### src/rtl/pll_lock_detector.sv
// pll_lock_detector
//   Frequency lock monitor for the TX PLL. Counts CLK cycles between
//   synchronised rising edges of Ref_Clk and compares each window with
//   MULT +/- TOL. Locked sets after LOCK_CNT consecutive good windows and
//   clears after UNLOCK_CNT consecutive bad windows. Ref_Lost flags a
//   reference that has been silent for TIMEOUT CLK cycles.
//
// Ports
//   CLK        in   multiplied clock, all logic on its rising edge
//   RST_n      in   asynchronous active-low reset
//   Ref_Clk    in   reference clock, asynchronous, sampled as data
//   Enable     in   1 = monitor runs, 0 = synchronous clear to IDLE
//   Meas_Count out  last measured CLK cycles per reference period
//   Meas_Valid out  one-cycle pulse when Meas_Count updates
//   Locked     out  frequency lock indication
//   Clk_Slow   out  last window below MULT-TOL
//   Clk_Fast   out  last window above MULT+TOL
//   Ref_Lost   out  no reference edge seen for TIMEOUT cycles
module pll_lock_detector #(
  parameter int unsigned CNT_W       = 16,
  parameter int unsigned MULT        = 50,
  parameter int unsigned TOL         = 2,
  parameter int unsigned LOCK_CNT    = 4,
  parameter int unsigned UNLOCK_CNT  = 2,
  parameter int unsigned SYNC_STAGES = 2,
  parameter int unsigned TIMEOUT     = 4 * MULT
) (
  input  logic             CLK,
  input  logic             RST_n,
  input  logic             Ref_Clk,
  input  logic             Enable,
  output logic [CNT_W-1:0] Meas_Count,
  output logic             Meas_Valid,
  output logic             Locked,
  output logic             Clk_Slow,
  output logic             Clk_Fast,
  output logic             Ref_Lost
);

  localparam longint unsigned CNT_MAX = (64'd1 << CNT_W) - 64'd1;

  if (!((MULT + TOL < TIMEOUT) && (64'(TIMEOUT) <= CNT_MAX))) begin : g_bad_timeout
    $error("pll_lock_detector: TIMEOUT must satisfy MULT+TOL < TIMEOUT <= 2**CNT_W-1");
  end
  if ((LOCK_CNT < 1) || (UNLOCK_CNT < 1) || (SYNC_STAGES < 2)) begin : g_bad_counts
    $error("pll_lock_detector: LOCK_CNT>=1, UNLOCK_CNT>=1 and SYNC_STAGES>=2 required");
  end

  localparam int unsigned GOOD_W = $clog2(LOCK_CNT + 1);
  localparam int unsigned BAD_W  = $clog2(UNLOCK_CNT + 1);

  localparam logic signed [CNT_W:0] MULT_S = (CNT_W+1)'(MULT);
  localparam logic signed [CNT_W:0] TOL_S  = (CNT_W+1)'(TOL);

  typedef enum logic [1:0] {
    IDLE,
    ARM,
    MEAS,
    LOCK
  } state_t;

  state_t                   state;
  logic [SYNC_STAGES-1:0]   sync;
  logic                     sync_d;
  logic                     ref_rise;
  logic [CNT_W-1:0]         cnt;
  logic [GOOD_W-1:0]        good_cnt;
  logic [BAD_W-1:0]         bad_cnt;

  logic [CNT_W:0]           meas_ext;
  logic signed [CNT_W:0]    diff;
  logic                     is_slow;
  logic                     is_fast;
  logic                     in_win;
  logic                     timeout_hit;

  // Synchroniser runs regardless of Enable so a reference already high
  // while disabled does not look like a fresh edge once enabled.
  always_ff @(posedge CLK or negedge RST_n) begin
    if (!RST_n) begin
      sync   <= '0;
      sync_d <= 1'b0;
    end else begin
      sync   <= {sync[SYNC_STAGES-2:0], Ref_Clk};
      sync_d <= sync[SYNC_STAGES-1];
    end
  end

  assign ref_rise = sync[SYNC_STAGES-1] & ~sync_d;

  // Window length is cnt+1; one extra bit keeps the signed compare exact.
  always_comb begin
    meas_ext    = {1'b0, cnt} + (CNT_W+1)'(1);
    diff        = $signed(meas_ext) - MULT_S;
    is_slow     = (diff < -TOL_S);
    is_fast     = (diff > TOL_S);
    in_win      = !is_slow && !is_fast;
    timeout_hit = (cnt >= CNT_W'(TIMEOUT - 1));
  end

  always_ff @(posedge CLK or negedge RST_n) begin
    if (!RST_n) begin
      state      <= IDLE;
      cnt        <= '0;
      good_cnt   <= '0;
      bad_cnt    <= '0;
      Meas_Count <= '0;
      Meas_Valid <= 1'b0;
      Locked     <= 1'b0;
      Clk_Slow   <= 1'b0;
      Clk_Fast   <= 1'b0;
      Ref_Lost   <= 1'b0;
    end else if (!Enable) begin
      state      <= IDLE;
      cnt        <= '0;
      good_cnt   <= '0;
      bad_cnt    <= '0;
      Meas_Count <= '0;
      Meas_Valid <= 1'b0;
      Locked     <= 1'b0;
      Clk_Slow   <= 1'b0;
      Clk_Fast   <= 1'b0;
      Ref_Lost   <= 1'b0;
    end else begin
      Meas_Valid <= 1'b0;

      if (ref_rise) begin
        cnt <= '0;
      end else if (cnt != '1) begin
        cnt <= cnt + CNT_W'(1);
      end

      case (state)
        IDLE: begin
          state <= ARM;
        end

        ARM: begin
          if (ref_rise) begin
            Ref_Lost <= 1'b0;
            state    <= MEAS;
          end
        end

        MEAS: begin
          if (ref_rise) begin
            Meas_Valid <= 1'b1;
            Meas_Count <= meas_ext[CNT_W-1:0];
            Clk_Slow   <= is_slow;
            Clk_Fast   <= is_fast;
            if (in_win) begin
              if (good_cnt == GOOD_W'(LOCK_CNT - 1)) begin
                Locked   <= 1'b1;
                good_cnt <= '0;
                state    <= LOCK;
              end else begin
                good_cnt <= good_cnt + GOOD_W'(1);
              end
            end else begin
              good_cnt <= '0;
            end
          end else if (timeout_hit) begin
            Ref_Lost <= 1'b1;
            Locked   <= 1'b0;
            good_cnt <= '0;
            bad_cnt  <= '0;
            state    <= ARM;
          end
        end

        LOCK: begin
          if (ref_rise) begin
            Meas_Valid <= 1'b1;
            Meas_Count <= meas_ext[CNT_W-1:0];
            Clk_Slow   <= is_slow;
            Clk_Fast   <= is_fast;
            if (!in_win) begin
              if (bad_cnt == BAD_W'(UNLOCK_CNT - 1)) begin
                Locked  <= 1'b0;
                bad_cnt <= '0;
                state   <= MEAS;
              end else begin
                bad_cnt <= bad_cnt + BAD_W'(1);
              end
            end else begin
              bad_cnt <= '0;
            end
          end else if (timeout_hit) begin
            Ref_Lost <= 1'b1;
            Locked   <= 1'b0;
            good_cnt <= '0;
            bad_cnt  <= '0;
            state    <= ARM;
          end
        end

        default: begin
          state <= IDLE;
        end
      endcase
    end
  end

endmodule

### config.mk
export PLATFORM = ihp-sg13g2
export DESIGN_NAME = pll_lock_detector
export DESIGN_NICKNAME = d
export VERILOG_FILES = /design/src/rtl/pll_lock_detector.sv
export SDC_FILE = /design/constraint.sdc
export NUM_CORES = 1
export LEC_CHECK = 0
export BUFFER_PORTS_ARGS = -buffer_cell sg13g2_buf_2
export CORE_UTILIZATION = 23
export DETAILED_ROUTE_END_ITERATION = 7
export PLACE_DENSITY = 0.37
export SLEW_MARGIN = 20
export SYNTH_ARGS = -nofsm -noshare
export SYNTH_HDL_FRONTEND = slang
export SYNTH_SLANG_ARGS = --single-unit
### constraint.sdc
create_clock -name CLK -period 2.1 [get_ports CLK]
set_clock_uncertainty 0.15 [all_clocks]
set_input_delay 0 -clock CLK [delete_from_list [all_inputs] [get_ports CLK]]
set_output_delay 0 -clock CLK [all_outputs]
set_load 0.02 [all_outputs]
-- After elaboration in Yosys (flattened, before gate mapping)
Index checks and enable logic that the tools add are counted.
- register bits: 47
- bits in latches: 0
- memory bits (writable): 0
- memory bits (read-only): 0
- output and inout port bits: 21
- word-level logic and storage cells: 106
- memories kept: 0
- add/subtract/negate cells: 5
- multipliers: 0
- divide/modulo/power cells: 0
- magnitude comparators: 3
- eq/ne operators: 20
- shift operators: 0
- muxes and demuxes: 53
- bitwise logic cells: 2
- reductions and logical operators: 11
- operators with widths (cell ; number):
    16-bit 2-to-1 mux ; 6
    2-bit 2-to-1 mux ; 15
    1-bit 2-to-1 mux ; 21
    3-bit 2-to-1 mux ; 6
    16-bit by 1-bit adder with 17-bit output, second input constant ; 1
    17-bit by 3-bit > comparator with 1-bit output, second input constant ; 1
    17-bit by 2-bit less-than comparator with 1-bit output, second input constant ; 1
    17-bit by 7-bit subtractor with 17-bit output, second input constant ; 1
    16-bit by 1-bit adder with 16-bit output, second input constant ; 1
    16-bit by 8-bit greater-or-equal comparator with 1-bit output, second input constant ; 1
    16-bit inequality test, second input constant ; 1
    4-bit inequality test, second input constant ; 4
    3-bit inequality test, second input constant ; 4
    5-bit AND reduction ; 2
    2-bit case mux with 4 select lines ; 1
    3-bit by 1-bit inequality test with 1-bit output, second input constant ; 2
    3-bit by 2-bit inequality test with 1-bit output, second input constant ; 2
    3-bit case mux with 2 select lines ; 1
    2-bit AND reduction ; 3
    2-bit by 1-bit == test with 1-bit output, second input constant ; 2
    2-bit == test, second input constant ; 2
    1-bit case mux with 2 select lines ; 2
    2-bit case mux with 2 select lines ; 1
    4-bit AND reduction ; 1
    11 further kinds ; 12

-- Logic depth before layout (Yosys ltp)
Gate-level depths: netlist of run 1.
- word-level depth: 9
- mapped depth: 7
- mapped depth without buffers: 6

-- Worst setup path before layout of run 1
OpenSTA, ideal clock, no wires.
- path type: register to register
- from: register cnt[0]
- to: register Meas_Count[15]
- setup time: 0.128 ns
- arrival: 1.231 ns
- path slack: 0.591 ns
- cell stages (with the launch flop): 8
- path buffers: 1
- clock period less this slack: 1.509 ns
- cells stage by stage: dfrbpq_1 > nand4_1 > buf_4 > nor4_2 > nand3_1 > or2_1 > xnor2_1 > o21ai_1
- cells in the longest elaborated chain, start to end: 4
- ends and longest elaborated chain (what ; line ; text):
    start: declaration ; 66 ; logic [CNT_W-1:0] cnt;
    start signal: assignment ; 130 ; cnt <= cnt + CNT_W'(1);
    16-bit by 1-bit adder with 17-bit output ; 93 ; meas_ext = {1'b0, cnt} + (CNT_W+1)'(1);
    16-bit 2-to-1 mux ; 146, 172 ;
    16-bit 2-to-1 mux ; - ;
    16-bit 2-to-1 mux ; 113 ; end else if (!Enable) begin
    end signal: assignment ; 148 ; Meas_Count <= meas_ext[CNT_W-1:0];
    end signal: assignment ; 174 ; Meas_Count <= meas_ext[CNT_W-1:0];
    end: declaration ; 32 ; output logic [CNT_W-1:0] Meas_Count,
Every way passes these cells. The select of a mux whose other input is x is not followed.
A chain may end at the register's enable or synchronous reset.

-- Final worst setup path of run 1
Same ends and word-level chain as after synthesis.

==> metrics.md, run 1 <==
| Metric | Value |
|---|---|
| Number of buffers added to fix hold violations after cts | `3` |
| VDD IR-drop max | `0.00944 V` |
| Root buffer selected by CTS | `buf_4` |
| CTS tree | `done` |
| Launch point of the worst hold path | `sync[0]` |
| Most used flip-flop cell after synthesis | `dfrbpq_1` |
| Number of stages on the worst hold path | `0` |
| Top cell type by total area after synthesis | `dfrbpq_1` |
| Post-synthesis sequential area ratio | `55.3%` |
| Final HPWL DP | `6240 µm` |
| Final hold vios | `0` |
| Leakage power | `829 nW` |
| Register-to-register setup slack | `470 ps` |
| CP Capture Type | `flop` |
| Clock transition time at the flip-flop clock pins of the worst setup and hold paths | `50 ps` |
| Cell with the biggest individual delay on the critical path | `dfrbpq_1` |
| Worst r2r path cells | `6` |
| Avg Vias per Cell | `6.50` |
| Overall via count from detail_route | `1,865` |
| Maximum fanout along the worst path | `8` |
| Number of standard cells after synthesis | `240` |
| Slew @ Worst Pin | `286 ps` |
| Largest net degree at the start of global routing | `9` |
| Final count of pins violating max slew | `0` |
| Number of design-rule violations left by the first detailed-router iteration | `86` |
| Slowest Stage Delay on Critical Path | `270 ps` |
| Global-route usage over all layers | `roughly 4.2%` |
| # setup viols final | `0` |
| Setup repair after global routing missed its margin | `false` |
| Height of the chip | `169 µm` |
| Number of H-tree branching levels | `3` |
| Terminating pin of the worst hold path | `sync[1]` |
| Achievable clock frequency | `just over 600 MHz` |
| First-pass iteration count of the detailed router | `4` |
| Outcome | `completed` |
| Fraction of synthesized cell area taken by the top area cell type | `55.3%` |
| Antenna diode instance count | `0` |
| Final Hold Slack | `48.9 ps` |
| Critical Path, Cell by Cell | `nand4_1 -> nor4_2 -> nand3_1 -> or2_1 -> xnor2_1 -> o21ai_1` |
| Tapcells | `0` |
| Critical path data arrival time | `1600 ps` |
| Metal4 routed WL | `57 µm` |
| Total Routed Length | `just over 8000 µm` |
| Post-Synthesis Cell Area | `0.00416 mm²` |
| Pins over their fanout limit | `0` |
| Die Span X | `169 µm` |
| Initial antenna violation count | `0` |
| Final critical-path required period | `around 1600 ps` |
| Leading cell types by total area after synthesis | `dfrbpq_1 (55%), nand2_1 (6.6%), a21oi_1 (5.9%), o21ai_1 (5.7%), xnor2_1 (3.5%)` |
| Nets in the synthesized netlist | `~240` |
| # resized after CTS | `0` |
| Clock latency of the later-clocked register in the worst-skew pair | `240 ps` |
| Start of the worst register-to-register path | `cnt[0]` |
| Power density over the cells | `approximately 360 mW/mm²` |
| Remaining design rule violation count | `0` |
| Setup crit start kind | `flop` |
| Total negative setup slack | `0 ps` |
| Final standard cell utilization of the core | `26.1%` |
| Syn-to-layout area delta | `11.1%` |
| Via count of the first global-routing pass | `2,034` |
| Core ar. | `0.0177 mm²` |
| Port Buf Inserts | `24` |
| Share of post-route cells with drive strength above 1 | `13.6%` |
| Min-delay worst type | `flop to flop` |
| Count of clock tree sinks | `47` |
| WL per Instance | `28.4 µm` |
| Start-to-end type of the worst setup path | `flop to flop` |
| Most used standard cell by instance count after synthesis | `dfrbpq_1` |
| Top cells by count, synth | `dfrbpq_1 (47), nand2_1 (38), a21oi_1 (27), o21ai_1 (26), nor3_1 (12)` |
| Worst reg2reg path endpoint | `Meas_Count[15]` |
| FP Rows | `35` |
| Fin nets | `292` |
| Unique masters post-synth | `32` |
| Full die area | `0.0287 mm²` |
| Number of placed I/O pins | `25` |
| Routability congestion estimate from global placement | `about 0.46` |
| First-pass GRT wire length | `13,100 µm` |
| Starting density of the core | `23.5%` |
| Final period utilization | `77.8%` |
| Yosys synthesis warning count | `1` |
| Final antenna-violating net count | `0` |
| Headroom to the max-slew limit | `88.6%` |
| Max Root-Sink Buffers | `2` |
| Setup fix buffers added after clock tree synthesis | `0` |
| Wire length the detailed router placed on Metal2 | `4270 µm` |
| Syn avg cell area | `17.3 µm²` |
| MaxCap Viol Count | `0` |
| Remaining global-route overflow | `0` |
| Metal3 WL post-DR | `3830 µm` |
| Flop and latch count out of synthesis | `47` |
| Number of buffers inserted during clock tree synthesis | `9` |
| Required time at the worst-slack endpoint | `slightly above 2000 ps` |
-- registers in the layout, indices dropped and copies added, names as in the netlist, 2 cells and up --
register and flops:
cnt 16, Meas_Count 16, bad_cnt 2, state 2, sync 2, good_cnt 3
-- routing by layer --
metal	global-route usage, %	vias to the layer above	share of wire [%]
Metal5	0	-	0
Metal4	0	0	0.70
Metal3	6.92	14	47
Metal2	10.2	880	52
Metal1	-	971	-
-- power by group --
group	total (mW)	switching (mW)	internal, mW
clock network	0.363	0.203	0.159
registers	1.22	0.00820	1.22
logic	0.0543	0.0374	0.0168
total	1.64	0.249	1.39
-- how the worst max path moves through the flow --
stage | startpoint | endpoint | slack [ps] | depth (start not counted)
final | cnt[0] | Meas_Count[15] | 470 | 6
after global routing | cnt[0] | Locked | 320 | 6
after CTS | cnt[0] | Locked | 450 | 6
after detailed placement | cnt[0] | Locked | 480 | 6
after global placement | cnt[0] | Locked | 490 | 6
after floorplan | cnt[0] | Meas_Count[15] | 590 | 7
-- worst max-delay path, delay by kind of cell (launching register included) --
kind                      cells  cell delay [ps]
AOI/OAI and AO/OA             1               90
xor gates and xnor gates      1              100
DFF                           1              270
and+or+nand+nor               4              900
-- placed cells by master, fill, tap and decap left out, types with 2 or more instances in the layout --
| cell type | synthesis | layout |
|---|---|---|
| or3_2 | 2 | 2 |
| buf_4 | 2 | 9 |
| a22oi_1 | 4 | 4 |
| nand2_1 | 38 | 38 |
| nand3b_1 | 2 | 2 |
| or3_1 | 2 | 2 |
| buf_1 | 7 | 19 |
| xor2_1 | 5 | 5 |
| nand2b_1 | 7 | 7 |
| nor2b_1 | 2 | 2 |
| dlygate4sd3_1 | 0 | 3 |
| o21ai_1 | 26 | 26 |
| buf_2 | 0 | 24 |
| nor2_1 | 7 | 7 |
| and3_1 | 3 | 3 |
| nand4_1 | 3 | 3 |
| mux2_1 | 2 | 2 |
| nand3_1 | 8 | 8 |
| dfrbpq_1 | 47 | 47 |
| inv_1 | 8 | 9 |
| or4_1 | 2 | 2 |
| a21o_1 | 2 | 2 |
| a21oi_1 | 27 | 27 |
| xnor2_1 | 10 | 10 |
| or2_1 | 2 | 2 |
| nor3_1 | 12 | 12 |
| and4_1 | 3 | 3 |
-- layout make-up --
cell class                 count  area (µm²)
clock inverter                 1        5.44
clock buffer                   9         131
fill                        1240       13100
multi-input combinational    176        1730
inverter                       8        43.5
timing repair buffer          46         405
sequential                    47        2300
-- per-stage QoR --
step | std cells | instance area [µm²] | total power, mW | worst slack, ps
6_report | 287 | 4620 | 1.64 | 465
5_1_grt | 287 | 4620 | 1.70 | 317
4_1_cts | 287 | 4620 | 1.66 | 454
3_5_place_dp | 274 | 4440 | 1.29 | 481
3_3_place_gp | 274 | 4440 | 1.29 | 488
2_1_floorplan | 240 | 4160 | 1.26 | 591
-- cells by family (layout without fill, tap and decap cells) --
group | Yosys count | in the layout | share of synthesized area, %
compound gates | 60 | 60 | 13.6
xor+xnor | 15 | 15 | 5.23
buf+inv | 17 | 64 | 2.97
flops | 47 | 47 | 55.3
mux | 2 | 2 | 0.872
simple gates | 99 | 99 | 22.0
Note: power is estimated with default switching activity, not from simulation.
==> run 2, diff against run 1 <==
Clock period 2.1 ns to 1.6 ns, I/O delays scaled along.
==> run 2 against run 1 <==
Flip-flop and latch count did not move. Global-route usage barely moved. Worst hold slack got worse by 1.4 ps. Highest routed layer unchanged.
==> metrics.md, run 2 (synthesis gave the netlist of run 1 again) <==
| Metric | Value |
|---|---|
| Placed insts | `287 (+4.7%)` |
| Initial antenna violation count | `0 (unchanged)` |
| Overall via count from detail_route | `1,900 (+1.9%)` |
| Remaining global-route overflow | `0 (unchanged)` |
| Avg Vias per Cell | `6.29 (-3.2%)` |
| Largest regs | `Meas_Count x16, cnt x16, good_cnt x3` |
| Filler Cell Count | `1,244 (+0.32%)` |
| Final period utilization | `94.4% (+17 points)` |
| Most frequent standard cell in the layout excluding fill and tap cells | `dfrbpq_1` |
| MaxCap Viol Count | `0 (unchanged)` |
| Global-route usage over all layers | `4.21% (+0.0069 points)` |
| FP Rows | `35 (unchanged)` |
| Maximum fanout along the worst path | `6 (-2)` |
| Final HPWL DP | `6260 µm (+0.24%)` |
| Via count of the first global-routing pass | `2,085 (+2.5%)` |
| Start-to-end type of the worst setup path | `flop to flop` |
| Layout Cells excl Fill | `302 (+5.2%)` |
| Final hold vios | `0 (unchanged)` |
| Full die area | `0.0287 mm² (unchanged)` |
| Total Routed Length | `8210 µm (+0.54%)` |
| Number of H-tree branching levels | `3 (unchanged)` |
| Final critical-path required period | `1510 ps (-125 ps)` |
| Number of design-rule violations left by the first detailed-router iteration | `88 (+2.3%)` |
| Headroom to the max-slew limit | `87.1% (-1.5 points)` |
| VDD IR-drop max | `0.00286 V (-70%)` |
| Remaining design rule violation count | `0 (unchanged)` |
| Routability congestion estimate from global placement | `0.460 (+0.35%)` |
| Count of clock tree sinks | `47 (unchanged)` |
| Tapcells | `0 (unchanged)` |
| Required time at the worst-slack endpoint | `1580 ps (-480 ps)` |
| WL per Instance | `27.2 µm (-4.5%)` |
| Final standard cell utilization of the core | `26.9% (+0.79 points)` |
| Setup repair after global routing missed its margin | `true` |
| Register-to-register setup slack | `90 ps (-380 ps)` |
| Commonest cells after routing, fill and taps aside | `dfrbpq_1 (47), nand2_1 (38), buf_2 (31)` |
| Fin nets | `307 (+5.1%)` |
| Antenna diode instance count | `0 (unchanged)` |
| Syn-to-layout area delta | `14.4%` |
| Number of placed I/O pins | `25 (unchanged)` |
| Share of post-route cells with drive strength above 1 | `16.2% (+2.6 points)` |
| Height of the chip | `169 µm (unchanged)` |
| Achievable clock frequency | `662 MHz (+8.2%)` |
| Max Root-Sink Buffers | `2 (unchanged)` |
| Starting density of the core | `23.5% (unchanged)` |
| Min-delay worst type | `flop to flop` |
| Final antenna-violating net count | `0 (unchanged)` |
| Core ar. | `0.0177 mm² (unchanged)` |
| Final count of pins violating max slew | `0 (unchanged)` |
| Largest net degree at the start of global routing | `9 (unchanged)` |
| Outcome | `completed` |
| Critical path data arrival time | `1490 ps (-110 ps)` |
| Power density over the cells | `452 mW/mm² (+27%)` |
| CTS tree | `done` |
| Slew @ Worst Pin | `323 ps (+37.1 ps)` |
| Number of buffers inserted during clock tree synthesis | `9 (unchanged)` |
| Clock transition time at the flip-flop clock pins of the worst setup and hold paths | `50 ps (about the same)` |
| First-pass GRT wire length | `13,400 µm (+2.4%)` |
| First-pass iteration count of the detailed router | `4 (unchanged)` |
| Root buffer selected by CTS | `buf_4` |
| Leakage power | `819 nW (-1.3%)` |
| # setup viols final | `0 (unchanged)` |
| Port Buf Inserts | `24 (unchanged)` |
| Die Span X | `169 µm (unchanged)` |
| Pins over their fanout limit | `0 (unchanged)` |
| Clock latency of the later-clocked register in the worst-skew pair | `240 ps (about the same)` |
| Setup crit start kind | `flop` |
| CP Capture Type | `flop` |
==> run 2: worst max-delay path, stage by stage, from the launching register on <==
cell      delay, ps
dfrbpq_1        220
or4_1           250
or4_1           250
or3_1           190
o21ai_1         100
and3_1          140
a21o_1          100
==> run 2: layout make-up <==
class                           count  area, µm²  area share (%)
Timing Repair Buffer               61        533            11.2
Inverter                            8       43.5           0.915
Sequential cell                    47       2300            48.4
Clock inverter                      1       5.44           0.114
Multi-Input combinational cell    176       1750            36.7
Clock buffer                        9        131            2.74
==> run 2: power by group <==
part	switching, mW	total [mW]	internal (mW)
Clock	0.264	0.473	0.209
Combinational	0.0536	0.0784	0.0248
Sequential	0.00701	1.60	1.60
Total	0.324	2.15	1.83
==> run 2: metal layers <==
| layer | up-vias | GRT usage [%] | routed length [µm] |
|---|---|---|---|
| Metal5 | - | 0 | 0 |
| Metal2 | 883 | 10.1 | 4320 |
| Metal1 | 1003 | - | - |
| Metal4 | 0 | 0 | 76 |
| Metal3 | 14 | 7.02 | 3810 |
==> run 2: final timing paths <==
path                               from       to  depth (start not counted)
max in group asynchronous         RST_n   cnt[5]                          4
worst min register to register  sync[0]  sync[1]                          0
worst max register to register  cnt[13]   Locked                          6
worst min-delay path            sync[0]  sync[1]                          0
min in group asynchronous         RST_n  cnt[14]                          2
worst max-delay path            cnt[13]   Locked                          6
==> run 2: stage by stage <==
step / setup TNS (ps) / cell area [µm²] / worst slack (ps) / hold WS (ps) / power, mW
finish: 0 / 4760 / 89.7 / 47.5 / 2.15
global route: -37.7 / 4760 / -37.7 / 50.9 / 2.23
CTS: 0 / 4730 / 33.4 / 48.9 / 2.18
detailed placement: 0 / 4550 / 51.7 / -58.4 / 1.70
global placement: 0 / 4550 / 65.3 / -58.6 / 1.70
floorplan: 0 / 4160 / 90.5 / -118 / 1.66
==> run 2: what timing repair did <==
item,4_1_cts,5_1_grt
setup endpoints to repair,0,16
hold buffers,3,0
resized for setup,0,3
setup buffers,0,2
hold endpoints to repair,14,0
==> run 3, diff against run 2 <==
Settings changed: PLACE_DENSITY 0.37 to default, PLACE_DENSITY_LB_ADDON from default to 0.05.
==> run 3 against run 2 <==
Count of clock-buffer cells in the layout did not move. Maximum frequency increased by 2.0%. Worst hold slack about the same. Non-clock buffer count grew 1. Clock power about the same. Utilization rose by 0.051 points. Critical path depth rose by 2. Critical path type unchanged. First-iteration DRC count shrank 15%.
==> metrics.md, run 3 (synthesis gave the netlist of run 1 again) <==
| Metric | Value |
|---|---|
| Final period utilization | `92.5% (-1.8 points)` |
| FP Rows | `35 (unchanged)` |
| Final hold vios | `0 (unchanged)` |
| Share of post-route cells with drive strength above 1 | `15.5% (-0.71 points)` |
| Root buffer selected by CTS | `buf_4` |
| Syn-to-layout area delta | `14.7%` |
| Setup repair after global routing missed its margin | `false` |
| Outcome | `completed` |
| Port Buf Inserts | `24 (unchanged)` |
| Metal4 routed WL | `0 µm (-100%)` |
| Final critical-path required period | `1480 ps (-29.6 ps)` |
| Power density over the cells | `451 mW/mm² (-0.31%)` |
| Height of the chip | `169 µm (unchanged)` |
| Clock latency of the later-clocked register in the worst-skew pair | `240 ps (about the same)` |
| Number of buffers inserted during clock tree synthesis | `9 (unchanged)` |
| Wire length the detailed router placed on Metal2 | `4460 µm (+3.3%)` |
| Number of design-rule violations left by the first detailed-router iteration | `75 (-15%)` |
| Commonest cells after routing, fill and taps aside | `dfrbpq_1 (47), nand2_1 (38), buf_1 (29)` |
| Most frequent standard cell in the layout excluding fill and tap cells | `dfrbpq_1` |
| # setup viols final | `0 (unchanged)` |
| First-pass GRT wire length | `13,300 µm (-1.4%)` |
| First-pass iteration count of the detailed router | `4 (unchanged)` |
| Tapcells | `0 (unchanged)` |
| Remaining global-route overflow | `0 (unchanged)` |
| Number of H-tree branching levels | `3 (unchanged)` |
| Slowest Stage Delay on Critical Path | `190 ps (-60 ps)` |
| Global-route usage over all layers | `4.25% (+0.042 points)` |
| Metal3 WL post-DR | `3910 µm (+2.5%)` |
| VDD IR-drop max | `0.00191 V (-33%)` |
| Leakage power | `819 nW (about the same)` |
| Slew @ Worst Pin | `256 ps (-67.1 ps)` |
| Achievable clock frequency | `675 MHz (+2.0%)` |
| Die Span X | `169 µm (unchanged)` |
| Headroom to the max-slew limit | `89.8% (+2.7 points)` |
| Start-to-end type of the worst setup path | `flop to flop` |
| Count of clock tree sinks | `47 (unchanged)` |
| Via count of the first global-routing pass | `2,051 (-1.6%)` |
| Overall via count from detail_route | `1,869 (-1.6%)` |
| Min-delay worst type | `flop to flop` |
| Antenna diode instance count | `0 (unchanged)` |
| Setup crit start kind | `flop` |
| Total negative setup slack | `0 ps (unchanged)` |
| Pins over their fanout limit | `0 (unchanged)` |
| Avg Vias per Cell | `6.17 (-2.0%)` |
| Fin nets | `308 (+0.33%)` |
| Critical path data arrival time | `1430 ps (-60 ps)` |
| CP Capture Type | `flop` |
| Clock transition time at the flip-flop clock pins of the worst setup and hold paths | `50 ps (about the same)` |
| Starting density of the core | `23.5% (unchanged)` |
| Critical path's most frequent cell | `buf_4` |
| Final HPWL DP | `6440 µm (+2.8%)` |
| WL per Instance | `27.6 µm (+1.6%)` |
| Max Root-Sink Buffers | `2 (unchanged)` |
| Total Routed Length | `8370 µm (+2.0%)` |
| Critical Path, Cell by Cell | `nand4_1 -> buf_4 -> nor4_2 -> buf_4 -> nand3_1 -> or2_1 -> xnor2_1 -> o21ai_1` |
| Largest regs | `Meas_Count x16, cnt x16, good_cnt x3` |
| Post-route total power | `2.15 mW (-0.12%)` |
| Largest net degree at the start of global routing | `9 (unchanged)` |
| Routability congestion estimate from global placement | `0.462 (+0.48%)` |
| Filler Cell Count | `1,245 (+0.080%)` |
| Core ar. | `0.0177 mm² (unchanged)` |
| CTS tree | `done` |
| Initial antenna violation count | `0 (unchanged)` |
| Cell with the biggest individual delay on the critical path | `dfrbpq_1` |
| MaxCap Viol Count | `0 (unchanged)` |
| Remaining design rule violation count | `0 (unchanged)` |
| Number of placed I/O pins | `25 (unchanged)` |
| Required time at the worst-slack endpoint | `1550 ps (-30 ps)` |
| Final count of pins violating max slew | `0 (unchanged)` |
| Maximum fanout along the worst path | `8 (+2)` |
| Final antenna-violating net count | `0 (unchanged)` |
| Full die area | `0.0287 mm² (unchanged)` |
run 3: cell count changes in the layout (fill, tap and decap cells not counted), sizes merged:
cell,previous run,this run
buf,67,68
run 3: area by class of cell:
type	count	area (µm²)	share of cell area, %
flip-flops and latches	47	2300	48.3
multi-input cells	176	1750	36.6
repair buffers	62	543	11.4
clock buffers	9	131	2.74
inverters	8	43.5	0.913
clock inverters	1	5.44	0.114
run 3: path summary, 6_finish.rpt:
path | cells past startpoint | slack [ps] | start | to
max | 8 | 120 | cnt[2] | Meas_Count[15]
max reg2reg | 8 | 120 | cnt[2] | Meas_Count[15]
min reg2reg | 0 | 50 | sync[0] | sync[1]
min in group asynchronous | 2 | 190 | RST_n | Meas_Count[10]
min | 0 | 50 | sync[0] | sync[1]
max in group asynchronous | 4 | 660 | RST_n | Meas_Count[13]
run 3: per-stage QoR:
| step | hold slack, ps | area, µm² | std cells | util [%] | setup WS, ps |
|---|---|---|---|---|---|
| floorplan | -118 | 4160 | 240 | - | 90.5 |
| global placement | -58.8 | 4550 | 287 | 25.7 | 53.5 |
| detailed placement | -58.1 | 4550 | 287 | 25.7 | 51.7 |
| CTS | 49.8 | 4730 | 300 | 26.7 | 31.5 |
| global route | 25.4 | 4770 | 303 | 26.9 | 6.21 |
| finish | 47.6 | 4770 | 303 | 26.9 | 119 |
run 3: repair_timing:
action,4_1_cts,5_1_grt
hold buffers,3,0
setup endpoints to repair,0,6
resized for setup,0,3
setup buffers,0,3
hold endpoints to repair,13,0
run 3: layer usage:
layer   part of all wire, %  global-route usage (%)
Metal2                   53                    10.1
Metal3                   47                    7.22
Metal4                    0                       0
Metal5                    0                       0
run 3: report_power, final:
part | total, mW | switching [mW] | internal, mW
combinational | 0.0793 | 0.0547 | 0.0246
sequential | 1.60 | 0.00626 | 1.60
clock | 0.470 | 0.261 | 0.209
total | 2.15 | 0.322 | 1.83
run 3: critical path: cells and delay by family, from the launching register on:
| kind | cells | cell delay, ps |
|---|---|---|
| simple gates | 4 | 550 |
| flops | 1 | 190 |
| xor+xnor | 1 | 100 |
| compound gates | 1 | 90 |
| buf+inv | 2 | 280 |
